File: src/rtl/imem_loader_pkg.sv
// Shared definitions for the instruction-memory write path.
// Latency: n/a (types, constants and a pure function only).
// Backpressure: n/a.
package imem_loader_pkg;

  // Bytes carried by one instruction word.
  localparam int BYTES_PER_WORD = 4;

  // Loader control states.
  typedef enum logic [1:0] {
    ST_IDLE  = 2'd0,
    ST_FETCH = 2'd1,
    ST_WRITE = 2'd2,
    ST_DONE  = 2'd3
  } state_t;

  // Little-endian lane select: lane 0 is bits [7:0] and lands at the lowest
  // byte address. The fetch side uses the same definition, so both ends of
  // the memory agree on byte order.
  function automatic logic [7:0] byte_lane(input logic [31:0] word,
                                           input logic [1:0]  idx);
    return word[8*idx +: 8];
  endfunction

endpackage

File: src/rtl/imem_word_serializer.sv
// Holds one instruction word and presents it one byte lane at a time.
// Latency: lane_data reflects a load on the cycle after load is sampled.
// Backpressure: none internally; the owning FSM decides when to load/advance.
module imem_word_serializer
  import imem_loader_pkg::*;
(
  input  logic        clk,
  input  logic        rst_n,
  input  logic        load,
  input  logic [31:0] load_data,
  input  logic        advance,
  output logic [1:0]  byte_idx,
  output logic [7:0]  lane_data,
  output logic        last
);

  logic [31:0] word_q;
  logic [1:0]  idx_q;

  // Word register and byte index: a load restarts at lane 0 and has priority
  // over advance so a back-to-back word replaces the finished one cleanly.
  always_ff @(posedge clk or negedge rst_n) begin
    if (!rst_n) begin
      word_q <= '0;
      idx_q  <= '0;
    end else if (load) begin
      word_q <= load_data;
      idx_q  <= '0;
    end else if (advance) begin
      idx_q  <= idx_q + 2'd1;
    end
  end

  assign byte_idx  = idx_q;
  assign lane_data = byte_lane(word_q, idx_q);
  assign last      = (idx_q == 2'(BYTES_PER_WORD - 1));

endmodule

File: src/rtl/imem_loader.sv
// Preloads the byte-addressed instruction memory from a 32-bit word stream.
// Latency: start to first byte write 2 cycles with word_valid high; last write to done 1 cycle.
// Backpressure: word_ready only in FETCH or on the final byte of a word with more words due.
module imem_loader
  import imem_loader_pkg::*;
#(
  parameter int ADDR_W = 8,
  parameter int CNT_W  = 7
) (
  input  logic              clk,
  input  logic              rst_n,
  input  logic              start,
  input  logic [ADDR_W-1:0] base_addr,
  input  logic [CNT_W-1:0]  word_count,
  input  logic              word_valid,
  input  logic [31:0]       word_data,
  output logic              word_ready,
  output logic              mem_we,
  output logic [ADDR_W-1:0] mem_waddr,
  output logic [7:0]        mem_wdata,
  output logic              busy,
  output logic              done,
  output logic              error
);

  // The end address is formed two bits wider than the address so that even
  // the largest base plus the largest count cannot wrap and sneak past the
  // bounds check.
  localparam int SUM_W = ADDR_W + 2;
  localparam logic [SUM_W-1:0] MEM_BYTES = {2'b01, {ADDR_W{1'b0}}};

  state_t            state, state_nxt;
  logic [ADDR_W-1:0] cur_addr;
  logic [CNT_W-1:0]  remaining;
  logic              error_q;

  logic [SUM_W-1:0]  end_addr;
  logic              misaligned;
  logic              out_of_range;
  logic              rejected;
  logic              take_start;

  logic              ser_load;
  logic              ser_advance;
  logic              word_end;
  logic [1:0]        ser_idx;
  logic [7:0]        ser_byte;
  logic              ser_last;

  // Request validation, evaluated against the live inputs while idle.
  assign end_addr     = {2'b00, base_addr} +
                        ({{(SUM_W-CNT_W){1'b0}}, word_count} << 2);
  assign misaligned   = |base_addr[1:0];
  assign out_of_range = end_addr > MEM_BYTES;
  assign rejected     = misaligned | out_of_range;
  assign take_start   = (state == ST_IDLE) && start;

  imem_word_serializer u_ser (
    .clk       (clk),
    .rst_n     (rst_n),
    .load      (ser_load),
    .load_data (word_data),
    .advance   (ser_advance),
    .byte_idx  (ser_idx),
    .lane_data (ser_byte),
    .last      (ser_last)
  );

  // State register.
  always_ff @(posedge clk or negedge rst_n) begin
    if (!rst_n) begin
      state <= ST_IDLE;
    end else begin
      state <= state_nxt;
    end
  end

  // Next state plus the handshake and serializer strobes it implies.
  always_comb begin
    state_nxt   = state;
    word_ready  = 1'b0;
    ser_load    = 1'b0;
    ser_advance = 1'b0;
    word_end    = 1'b0;
    case (state)
      ST_IDLE: begin
        if (start) begin
          if (rejected || (word_count == '0)) begin
            state_nxt = ST_DONE;
          end else begin
            state_nxt = ST_FETCH;
          end
        end
      end
      ST_FETCH: begin
        word_ready = 1'b1;
        if (word_valid) begin
          ser_load  = 1'b1;
          state_nxt = ST_WRITE;
        end
      end
      ST_WRITE: begin
        if (ser_last) begin
          word_end = 1'b1;
          if (remaining != CNT_W'(1)) begin
            // Offer the next word on the final byte so a ready source
            // streams at one word every four cycles without a bubble.
            word_ready = 1'b1;
            if (word_valid) begin
              ser_load = 1'b1;
            end else begin
              state_nxt = ST_FETCH;
            end
          end else begin
            state_nxt = ST_DONE;
          end
        end else begin
          ser_advance = 1'b1;
        end
      end
      ST_DONE: begin
        state_nxt = ST_IDLE;
      end
      default: begin
        state_nxt = ST_IDLE;
      end
    endcase
  end

  // Load parameters and sticky error: parameters are captured only from an
  // idle start, then walk forward one word at a time on each final byte.
  always_ff @(posedge clk or negedge rst_n) begin
    if (!rst_n) begin
      cur_addr  <= '0;
      remaining <= '0;
      error_q   <= 1'b0;
    end else if (take_start) begin
      cur_addr  <= base_addr;
      remaining <= word_count;
      error_q   <= rejected;
    end else if (word_end) begin
      cur_addr  <= cur_addr + ADDR_W'(BYTES_PER_WORD);
      remaining <= remaining - CNT_W'(1);
    end
  end

  // Memory-side outputs decode from registered state and the stored word
  // only, so nothing from word_data reaches the write port in the same cycle.
  assign mem_we    = (state == ST_WRITE);
  assign mem_waddr = cur_addr + {{(ADDR_W-2){1'b0}}, ser_idx};
  assign mem_wdata = ser_byte;
  assign busy      = (state == ST_FETCH) || (state == ST_WRITE);
  assign done      = (state == ST_DONE);
  assign error     = error_q;

endmodule

File: config.mk
export PLATFORM = ihp-sg13g2
export DESIGN_NAME = imem_loader
export DESIGN_NICKNAME = d
export VERILOG_FILES = /design/src/rtl/imem_loader_pkg.sv /design/src/rtl/imem_word_serializer.sv /design/src/rtl/imem_loader.sv
export SDC_FILE = /design/constraint.sdc
export NUM_CORES = 1
export LEC_CHECK = 0
export ABC_CLOCK_PERIOD_IN_PS = 3900
export CAP_MARGIN = 20
export CORE_MARGIN = 20
export CORE_UTILIZATION = 40
export CTS_CLUSTER_DIAMETER = 40
export DETAILED_ROUTE_END_ITERATION = 6
export DONT_BUFFER_PORTS = 1
export HOLD_SLACK_MARGIN = 0.12
export SLEW_MARGIN = 20
export SYNTH_ARGS = -nofsm -noshare
export SYNTH_HDL_FRONTEND = slang
export SYNTH_SLANG_ARGS = --single-unit
File: constraint.sdc
create_clock -name clk -period 3.9 [get_ports clk]
set_input_delay 0.585 -clock clk [delete_from_list [all_inputs] [get_ports clk]]
set_output_delay 0.585 -clock clk [all_outputs]
set_load 0.01 [all_outputs]
File: ihp-sg13g2_excerpts/config.mk
# Excerpt of ihp-sg13g2/config.mk
# A value set with ?= is a default, which the design's own settings replace.
export DONT_USE_CELLS += \
sg13g2_lgcp_1 \
sg13g2_sighold \
sg13g2_slgcp_1 \
sg13g2_dfrbp_2
export MIN_ROUTING_LAYER    ?= Metal2
export MAX_ROUTING_LAYER    ?= Metal5
File: ihp-sg13g2_excerpts/tech.lef
# Excerpt of ihp-sg13g2/lef/sg13g2_tech.lef
LAYER Metal1
  TYPE ROUTING ;
  DIRECTION HORIZONTAL ;
  PITCH 0.42 ;
  WIDTH 0.16 ;
END Metal1
LAYER Metal2
  TYPE ROUTING ;
  DIRECTION VERTICAL ;
  PITCH 0.48 ;
  WIDTH 0.20 ;
END Metal2
LAYER Metal3
  TYPE ROUTING ;
  DIRECTION HORIZONTAL ;
  PITCH 0.42 ;
  WIDTH 0.20 ;
END Metal3
LAYER Metal4
  TYPE ROUTING ;
  DIRECTION VERTICAL ;
  PITCH 0.48 ;
  WIDTH 0.20 ;
END Metal4
LAYER Metal5
  TYPE ROUTING ;
  DIRECTION HORIZONTAL ;
  PITCH 0.42 ;
  WIDTH 0.20 ;
END Metal5
# Excerpt of ihp-sg13g2/lef/sg13g2_stdcell.lef
SITE CoreSite
  CLASS CORE ;
  SIZE 0.48 BY 3.78 ;
END CoreSite
File: ihp-sg13g2_excerpts/setRC.tcl
# Excerpt of ihp-sg13g2/setRC.tcl
# Resistance in kohm and capacitance in pF, per um of wire. Final timing uses extracted values instead.
set_layer_rc -layer Metal2 -resistance 2.53519E-03 -capacitance 1.69121E-04
set_layer_rc -layer Metal3 -resistance 1.54329E-03 -capacitance 1.82832E-04
set_layer_rc -layer Metal4 -resistance 6.31424E-04 -capacitance 1.66454E-04
set_layer_rc -layer Metal5 -resistance 6.84051E-04 -capacitance 8.57431E-05
set_wire_rc -signal -resistance 2.07259E-03 -capacitance 1.73072E-04
set_wire_rc -clock -resistance 2.48603E-03 -capacitance 1.44812E-04
File: ihp-sg13g2_excerpts/cells.lib
/* An excerpt, not the whole library; the values are those that the flow read. It holds, for a
   selection of cell families, the type with the most instances after synthesis. Some cells of the
   worst setup path after synthesis are included. Delay tables are given for some arcs of that path.
   Of an arc's conditions, only those that set its delay on the path are kept. Other cells,
   attributes and tables are omitted. */
/* ihp-sg13g2/lib/sg13g2_stdcell_typ_1p20V_25C.lib */
library (sg13g2_stdcell_typ_1p20V_25C) {
  delay_model : table_lookup;
  capacitive_load_unit (1,pf);
  leakage_power_unit : "1pW";
  time_unit : "1ns";
  voltage_unit : "1V";
  nom_temperature : 25;
  nom_voltage : 1.2;
  operating_conditions (sg13g2_stdcell_typ_1p20V_25C) {
    process : 1;
    temperature : 25;
    voltage : 1.2;
  }
  lu_table_template (TIMING_DELAY_7x7ds1) {
    variable_1 : input_net_transition;
    variable_2 : total_output_net_capacitance;
  }
  cell (sg13g2_dfrbpq_1) {
    area : 48.9888;
    cell_leakage_power : 510.516;
    pin (Q) {
      direction : "output";
      function : "IQ";
    }
    pin (CLK) {
      direction : "input";
      capacitance : 0.00276968;
    }
    pin (D) {
      direction : "input";
      capacitance : 0.00141962;
    }
    pin (RESET_B) {
      direction : "input";
      capacitance : 0.00508666;
    }
    ff (IQ,IQN) {
      clear : "RESET_B'";
      clocked_on : "CLK";
      next_state : "D";
    }
  }
  cell (sg13g2_mux2_1) {
    area : 18.144;
    cell_leakage_power : 246.339;
    pin (X) {
      direction : "output";
      function : "(!S*A0)+(S*A1)";
    }
    pin (A0) {
      direction : "input";
      capacitance : 0.00278055;
    }
    pin (A1) {
      direction : "input";
      capacitance : 0.00288461;
    }
    pin (S) {
      direction : "input";
      capacitance : 0.00505031;
    }
  }
  cell (sg13g2_nand2_1) {
    area : 7.2576;
    cell_leakage_power : 81.2456;
    pin (Y) {
      direction : "output";
      function : "!(A*B)";
    }
    pin (A) {
      direction : "input";
      capacitance : 0.00288593;
    }
    pin (B) {
      direction : "input";
      capacitance : 0.00297812;
    }
  }
  cell (sg13g2_nor2_1) {
    area : 7.2576;
    cell_leakage_power : 82.9235;
    pin (Y) {
      direction : "output";
      function : "!(A+B)";
    }
    pin (A) {
      direction : "input";
      capacitance : 0.00304068;
    }
    pin (B) {
      direction : "input";
      capacitance : 0.00291906;
    }
  }
  cell (sg13g2_or2_1) {
    area : 9.072;
    pin (X) {
      direction : "output";
      function : "(A+B)";
      timing () {
        related_pin : "B";
        timing_sense : positive_unate;
        timing_type : combinational;
        cell_fall (TIMING_DELAY_7x7ds1) {
          index_1 ("0.0186, 0.0966, 0.174, 0.3294, 0.6408, 1.263, 2.5074");
          index_2 ("0.001, 0.0234, 0.039, 0.0648, 0.108, 0.18, 0.3");
          values ( \
            "0.0860163, 0.150795, 0.186651, 0.244755, 0.340859, 0.500857, 0.767174", \
            "0.117977, 0.183621, 0.219802, 0.277703, 0.373874, 0.533891, 0.800031", \
            "0.140645, 0.207804, 0.244218, 0.302437, 0.398807, 0.558768, 0.825166", \
            "0.173712, 0.24389, 0.280525, 0.338969, 0.435678, 0.595908, 0.862273", \
            "0.219241, 0.296161, 0.333912, 0.39195, 0.488291, 0.648049, 0.914875", \
            "0.278542, 0.368128, 0.406942, 0.465618, 0.561354, 0.720658, 0.987016", \
            "0.355177, 0.464747, 0.507278, 0.568846, 0.667107, 0.827075, 1.09223" \
          );
        }
      }
    }
    pin (A) {
      direction : "input";
      capacitance : 0.00246875;
    }
    pin (B) {
      direction : "input";
      capacitance : 0.00229712;
    }
  }
  cell (sg13g2_xnor2_1) {
    area : 14.5152;
    pin (Y) {
      direction : "output";
      function : "!(A^B)";
      timing () {
        related_pin : "B";
        timing_sense : positive_unate;
        timing_type : combinational;
        when : "A";
        cell_fall (TIMING_DELAY_7x7ds1) {
          index_1 ("0.0186, 0.0966, 0.174, 0.3294, 0.6408, 1.263, 2.5074");
          index_2 ("0.001, 0.0234, 0.039, 0.0648, 0.108, 0.18, 0.3");
          values ( \
            "0.0719399, 0.16319, 0.226812, 0.332832, 0.510714, 0.807499, 1.30246", \
            "0.103958, 0.197621, 0.261463, 0.36738, 0.544958, 0.841922, 1.3369", \
            "0.124748, 0.219568, 0.283388, 0.389361, 0.566959, 0.863857, 1.35867", \
            "0.154555, 0.252014, 0.315671, 0.421833, 0.598694, 0.895938, 1.39053", \
            "0.19492, 0.296388, 0.360298, 0.466335, 0.643191, 0.939194, 1.43381", \
            "0.244924, 0.354675, 0.419307, 0.524735, 0.701758, 0.997893, 1.49123", \
            "0.304219, 0.432399, 0.497355, 0.60497, 0.782212, 1.07803, 1.5721" \
          );
        }
      }
    }
    pin (A) {
      direction : "input";
      capacitance : 0.00562179;
    }
    pin (B) {
      direction : "input";
      capacitance : 0.00508831;
    }
  }
}
Yosys cells after proc, flatten, opt, wreduce, memory -nomap -nowiden
Index checks and enable logic that the tools add are counted.
{"block": "totals", "output_inout_bits": 21, "inputBits": 51, "elab_cells": 56, "regBits": 52}
{"block": "classes", "mux": 24, "n_shift": 1, "eq_ne": 9, "bitwise": 1, "addsub": 5, "reduce_logical": 9, "magnitude_cmp": 1}
{"operator": "32-bit by 6-bit indexed part select with 8-bit output", "count": 1}
{"operator": "2-bit two-way mux", "count": 8}
{"operator": "8-bit two-way mux", "count": 2}
{"operator": "7-bit two-way mux", "count": 2}
{"operator": "8-bit by 9-bit adder with 10-bit output", "count": 1}
{"operator": "10-bit by 9-bit > comparator with 1-bit output (second input constant)", "count": 1}
{"operator": "1-bit two-way mux", "count": 9}
{"operator": "8-bit by 2-bit adder with 8-bit output", "count": 1}
{"operator": "8-bit by 3-bit adder with 8-bit output (second input constant)", "count": 1}
{"operator": "2-bit one-hot mux with 4 select lines", "count": 1}
{"operator": "7-bit logical NOT", "count": 1}
{"operator": "7-bit by 1-bit != test with 1-bit output (second input constant)", "count": 1}
{"operator": "7-bit by 1-bit subtractor with 7-bit output (second input constant)", "count": 1}
{"operator": "2-bit equality test (second input constant)", "count": 3}
{"operator": "2-bit != test (second input constant)", "count": 2}
{"operator": "1-bit one-hot mux with 2 select lines", "count": 2}
{"operator": "4-bit AND reduction", "count": 1}
{"operator": "2-bit nonzero test", "count": 2}
{"operator": "3-bit != test (second input constant)", "count": 1}
{"operator": "2-bit by 1-bit adder with 2-bit output (second input constant)", "count": 1}
{"operator": "2-bit by 1-bit equality test with 1-bit output (second input constant)", "count": 1}
{"operator": "2-bit logical NOT", "count": 1}
{"operator": "1-bit logical OR", "count": 2}
{"operator": "2-bit by 1-bit != test with 1-bit output (second input constant)", "count": 1}
{"operator": "other kinds (3)", "count": 3}

Depth between registers and ports, before layout
{"block": "logic_depth", "word_depth": 7, "depth_mapped": 8, "ltp_nobuf": 7}

Cells and area by module
Synthesis repeated with hierarchy kept, for this count alone.
{"block": "unflattened", "cells_unflattened": 275, "hier_area_um2": 5386.8}
{"mod": "imem_word_serializer", "seq_area_each_um2": 1665.6, "cells_per_inst": 86, "area_each_um2": 2868.6, "instances": 1}
{"mod": "imem_loader", "seq_area_each_um2": 881.8, "cells_per_inst": 189, "area_each_um2": 2518.2, "instances": 1}

Least setup slack after synthesis
OpenSTA, ideal clock, no wires.
{"block": "synth_path", "path_kind": "flip-flop to output port", "start": "register u_ser.idx_q[0], in the netlist u_ser.byte_idx[0]", "end": "output port mem_waddr[7]", "path_stages_with_launch": 8, "path_buffers": 1, "setup_slack_ns": 2.290, "t_required_ns": 3.315, "t_arrival_ns": 1.025, "path_cell_list": "dfrbpq_1 -> buf_1 -> nand2_1 -> o21ai_1 -> and2_1 -> nand3_1 -> or2_1 -> xnor2_1"}
{"block": "synth_via", "elab_chain_len": 1}
{"element": "start: declaration", "line_no": "imem_word_serializer.sv:18", "source": "logic [1:0] idx_q;"}
{"element": "start signal: assignment", "line_no": "imem_word_serializer.sv:30", "source": "idx_q <= idx_q + 2'd1;"}
{"element": "8-bit by 2-bit adder with 8-bit output", "line_no": "imem_loader.sv:150", "source": "assign mem_waddr = cur_addr + {{(ADDR_W-2){1'b0}}, ser_idx};"}
{"element": "end: declaration", "line_no": "imem_loader.sv:19", "source": "output logic [ADDR_W-1:0] mem_waddr,"}
Every way passes these cells.

Final worst setup path
{"block": "layout_path", "start": "register cur_addr[0]", "end": "output port mem_waddr[7]"}
{"block": "layout_via", "elab_chain_len": 1}
{"element": "start: declaration", "line_no": "imem_loader.sv:33", "source": "logic [ADDR_W-1:0] cur_addr;"}
{"element": "start signal: assignment", "line_no": "imem_loader.sv:138", "source": "cur_addr <= base_addr;"}
{"element": "start signal: assignment", "line_no": "imem_loader.sv:142", "source": "cur_addr <= cur_addr + ADDR_W'(BYTES_PER_WORD);"}
{"element": "8-bit by 2-bit adder with 8-bit output", "line_no": "imem_loader.sv:150"}
Every way passes these cells.

Cells and area after synthesis, for the excerpt's cell types
{"cell": "dfrbpq_1", "count": 52, "area_um2": 2547.4}
{"cell": "mux2_1", "count": 35, "area_um2": 635.0}
{"cell": "nand2_1", "count": 23, "area_um2": 166.9}
{"cell": "nor2_1", "count": 21, "area_um2": 152.4}
{"cell": "xnor2_1", "count": 9, "area_um2": 130.6}
{"cell": "or2_1", "count": 9, "area_um2": 81.6}
{"cell": "other types (24)", "count": 128, "area_um2": 1523.8}
{"cell": "all cells", "count": 277, "area_um2": 5237.9}

Cell delays on the worst setup path before layout
OpenSTA, ideal clock, no wires.
{"block": "synth_launch", "path_kind": "flip-flop to output port", "launch_clk_at_ns": 0.0000}
{"cell": "dfrbpq_1", "arc": "CLK->Q", "edges": "rise->rise", "input_transition_ns": 0.0000, "fanout": 1, "load_pF": 0.0023, "cell_delay_ns": 0.1511}
{"cell": "buf_1", "arc": "A->X", "edges": "rise->rise", "input_transition_ns": 0.0221, "fanout": 7, "load_pF": 0.0265, "cell_delay_ns": 0.1256}
{"cell": "nand2_1", "arc": "A->Y", "edges": "rise->fall", "input_transition_ns": 0.1163, "fanout": 2, "load_pF": 0.0087, "cell_delay_ns": 0.0971}
{"cell": "o21ai_1", "arc": "A2->Y", "edges": "fall->rise", "input_transition_ns": 0.0766, "fanout": 3, "load_pF": 0.0109, "cell_delay_ns": 0.1519}
{"cell": "and2_1", "arc": "A->X", "edges": "rise->rise", "input_transition_ns": 0.1469, "fanout": 3, "load_pF": 0.0113, "cell_delay_ns": 0.1446}
{"cell": "nand3_1", "arc": "C->Y", "edges": "rise->fall", "input_transition_ns": 0.0617, "fanout": 2, "load_pF": 0.0073, "cell_delay_ns": 0.1104}
{"cell": "or2_1", "arc": "B->X", "edges": "fall->fall", "input_transition_ns": 0.0945, "fanout": 1, "load_pF": 0.0051, "cell_delay_ns": 0.1290}
{"cell": "xnor2_1", "arc": "B->Y", "edges": "fall->fall", "input_transition_ns": 0.0353, "fanout": 1, "load_pF": 0.0100, "cell_delay_ns": 0.1156}
{"block": "synth_capture", "t_arrival_ns": 1.0253, "t_required_ns": 3.3150, "setup_slack_ns": 2.2897}

==> flow_metrics.env <==
export IMPL_drc_errors=0
export IMPL_whs_ns=0.3213
export IMPL_core_area_um2=12520
export IMPL_grt_first_pass_wirelength_um=15220
export IMPL_cts_tree="built"
export IMPL_antenna_found_initial=0
export IMPL_die_area_um2=23850
export IMPL_clkSinkCount=52
export IMPL_combinationalPowerShare=0.330
export IMPL_setup_viol=0
export IMPL_synth_top_cell_by_area="dfrbpq_1"
export IMPL_finalCriticalPeriod_ns=1.919
export IMPL_syn_area_um2=5238
export IMPL_hold_class="reg -> reg"
export IMPL_fp_dieW_um=154.4
export IMPL_areaGrowthSynthToFinish_pct=1.801
export IMPL_cp_arrival_ns=1.33
export IMPL_post_route_period_util=0.4920
export IMPL_drt_wl_total_um=9743
export IMPL_cp_data_required_time_ns=3.31
export IMPL_cts_resized=0
export IMPL_crit_path_start_kind="flip-flop"
export IMPL_seq_area_frac_synth=0.4863
export IMPL_end_kind="output pin"
export IMPL_h_tree_depth=3
export IMPL_grtUsageTotal=0.05749
export IMPL_overflow=0
export IMPL_avgRoutedWirePerCell_um=33.48
export IMPL_p_leak_nw=474.4
export IMPL_ys_flop_type="dfrbpq_1"
export IMPL_worstSetupPathType="reg -> out"
export IMPL_initial_core_util=0.4183
export IMPL_wl_metal4_um=180
export IMPL_powerDensity_nw_per_um2=393.0
export IMPL_drive_above_1_share=0.04124
export IMPL_p_clk_frac=0.097
export IMPL_clockBufferDepth=2
export IMPL_synth_area_leaders="dfrbpq_1 49%, mux2_1 12%, mux4_1 5.8%"
export IMPL_nWellTaps=0
export IMPL_clk_latency_ns=0.24
export IMPL_status="completed"
export IMPL_fin_skew_ns=0.004432
export IMPL_p_int_mw=1.534
export IMPL_p_sw_frac=0.2680
export IMPL_port_buffer_count=0
export IMPL_root_buffer="buf_4"
export IMPL_seq_power_share=0.572
export IMPL_synth_top_area_frac=0.4863
export IMPL_synth_most_common_cell="dfrbpq_1"
export IMPL_worst_pin_slew_ns=0.3618
export IMPL_syn_nets=328
export IMPL_p_total_mw=2.096
export IMPL_drv_fanout=0
export IMPL_cts_setup_buffers=0
export IMPL_gp_congestion=0.5028
export IMPL_diodes=0
export IMPL_rsz0062_at_grt="false"
export IMPL_slew_violations=0
export IMPL_avgViaCountPerCell=7.031
export IMPL_ios=72
export IMPL_synthDistinctLibCells=30
export IMPL_ys_warn_count=1
export IMPL_syn_area_per_cell_um2=18.91
export IMPL_ir_worst_vdd_v=0.005685
export IMPL_drt_iter0_markers=139
export IMPL_max_freq_mhz=521.2
export IMPL_syn_inst=277
export IMPL_cts_hold_buf=0
export IMPL_rows=29
export IMPL_slew_limit_headroom=0.8557
export IMPL_cp_max_fo=3
export IMPL_yosys_top_cells_count="52 x dfrbpq_1, 35 x mux2_1, 23 x nand2_1, 21 x nor2_1, 19 x o21ai_1"
export IMPL_finalHoldViolations=0
export IMPL_fin_ws_ns=1.981
export IMPL_cts_buffers=9
export IMPL_clkTransAtPathRegs_ns=0.05
export IMPL_grt_max_degree=53
export IMPL_die_h_um=154.4
export IMPL_hpwl_um=7654
export IMPL_switching_power_mw=0.5617
export IMPL_ant_nets=0
export IMPL_cap_violations=0
export IMPL_drt_metal2_wl_um=5254
export IMPL_top_layer_used="Metal5"
export IMPL_grt_pass1_vias=2203
export IMPL_dr_wl_metal3_um=4281
export IMPL_vias=2046
export IMPL_setup_tns_ns=0
export IMPL_layout_nets=340
export IMPL_drtPass1Iterations=4
export IMPL_pre_cts_ws_ns=2.213
export IMPL_ys_seq_elements=52
[per-layer routing]
layer / up-vias / global-route usage
Metal5: - / 0
Metal3: 34 / 0.08811
Metal1: 1058 / -
Metal2: 951 / 0.1483
Metal4: 3 / 0.0009643
[cell type report]
class	count	area (µm²)
Multi-Input combinational cell	203	2486
Timing Repair Buffer	12	87.09
Clock inverter	4	21.77
Fill cell	752	7190
Inverter	11	59.88
Sequential cell	52	2547
Clock buffer	9	130.6
[worst max-delay path, stage by stage, from the launching register on]
cell and delay [ns]:
dfrbpq_1 0.21, nand2_1 0.09, o21ai_1 0.20, and2_1 0.18, nand3_1 0.14, or2_1 0.14
xnor2_1 0.13
[power by group through the flow]
stage	Sequential, mW	Clock (mW)	Combinational [mW]
global placement	1.21	0	0.695
detailed placement	1.21	0	0.705
floorplan	1.17	0	0.616
global route	1.22	0.227	0.771
finish	1.20	0.204	0.692
CTS	1.20	0.208	0.707
[path summary, 6_finish.rpt]
kind,startpoint,to,slack [ns],cells past startpoint
worst max-delay path,cur_addr[0],mem_waddr[7],1.98,6
worst min-delay path,u_ser.word_q[29],u_ser.word_q[29],0.32,1
worst max register to register,state[1],u_ser.word_q[13],2.23,7
worst min register to register,u_ser.word_q[29],u_ser.word_q[29],0.32,1
max in group asynchronous,rst_n,u_ser.word_q[20],3.42,0
min in group asynchronous,rst_n,u_ser.word_q[21],0.45,0
[per-stage QoR]
stage,cells,cell area [µm²],util
floorplan,277,5238,-
global placement,278,5180,0.4136
detailed placement,278,5180,0.4136
CTS,291,5333,0.4258
global route,291,5333,0.4258
finish,291,5333,0.4258
[logic make-up (layout without fill, tap and decap cells)]
| group | Yosys count | after routing | synth area share |
|---|---|---|---|
| and+or+nand+nor | 94 | 94 | 0.1541 |
| AOI/OAI and AO/OA | 52 | 52 | 0.1021 |
| DFF | 52 | 52 | 0.4863 |
| muxes | 43 | 43 | 0.1794 |
| buffers and inverters | 22 | 36 | 0.03914 |
| xor gates and xnor gates | 14 | 14 | 0.03880 |
[flip-flops by register name (all words and copies together), names as in the netlist]
name / count
error: 1
u_ser.byte_idx: 2
u_ser.word_q: 32
cur_addr: 8
state: 2
remaining: 7
[placed cells by master, fill, tap and decap left out, types with 8 or more instances in the layout]
cell,instances
dfrbpq_1,52
a22oi_1,8
xnor2_1,9
buf_1,12
nand3_1,10
nor2_1,21
buf_4,9
mux2_1,35
or2_1,9
mux4_1,8
a21oi_1,15
nand2_1,23
o21ai_1,19
inv_1,15
Note: power is estimated with default switching activity, not from simulation.
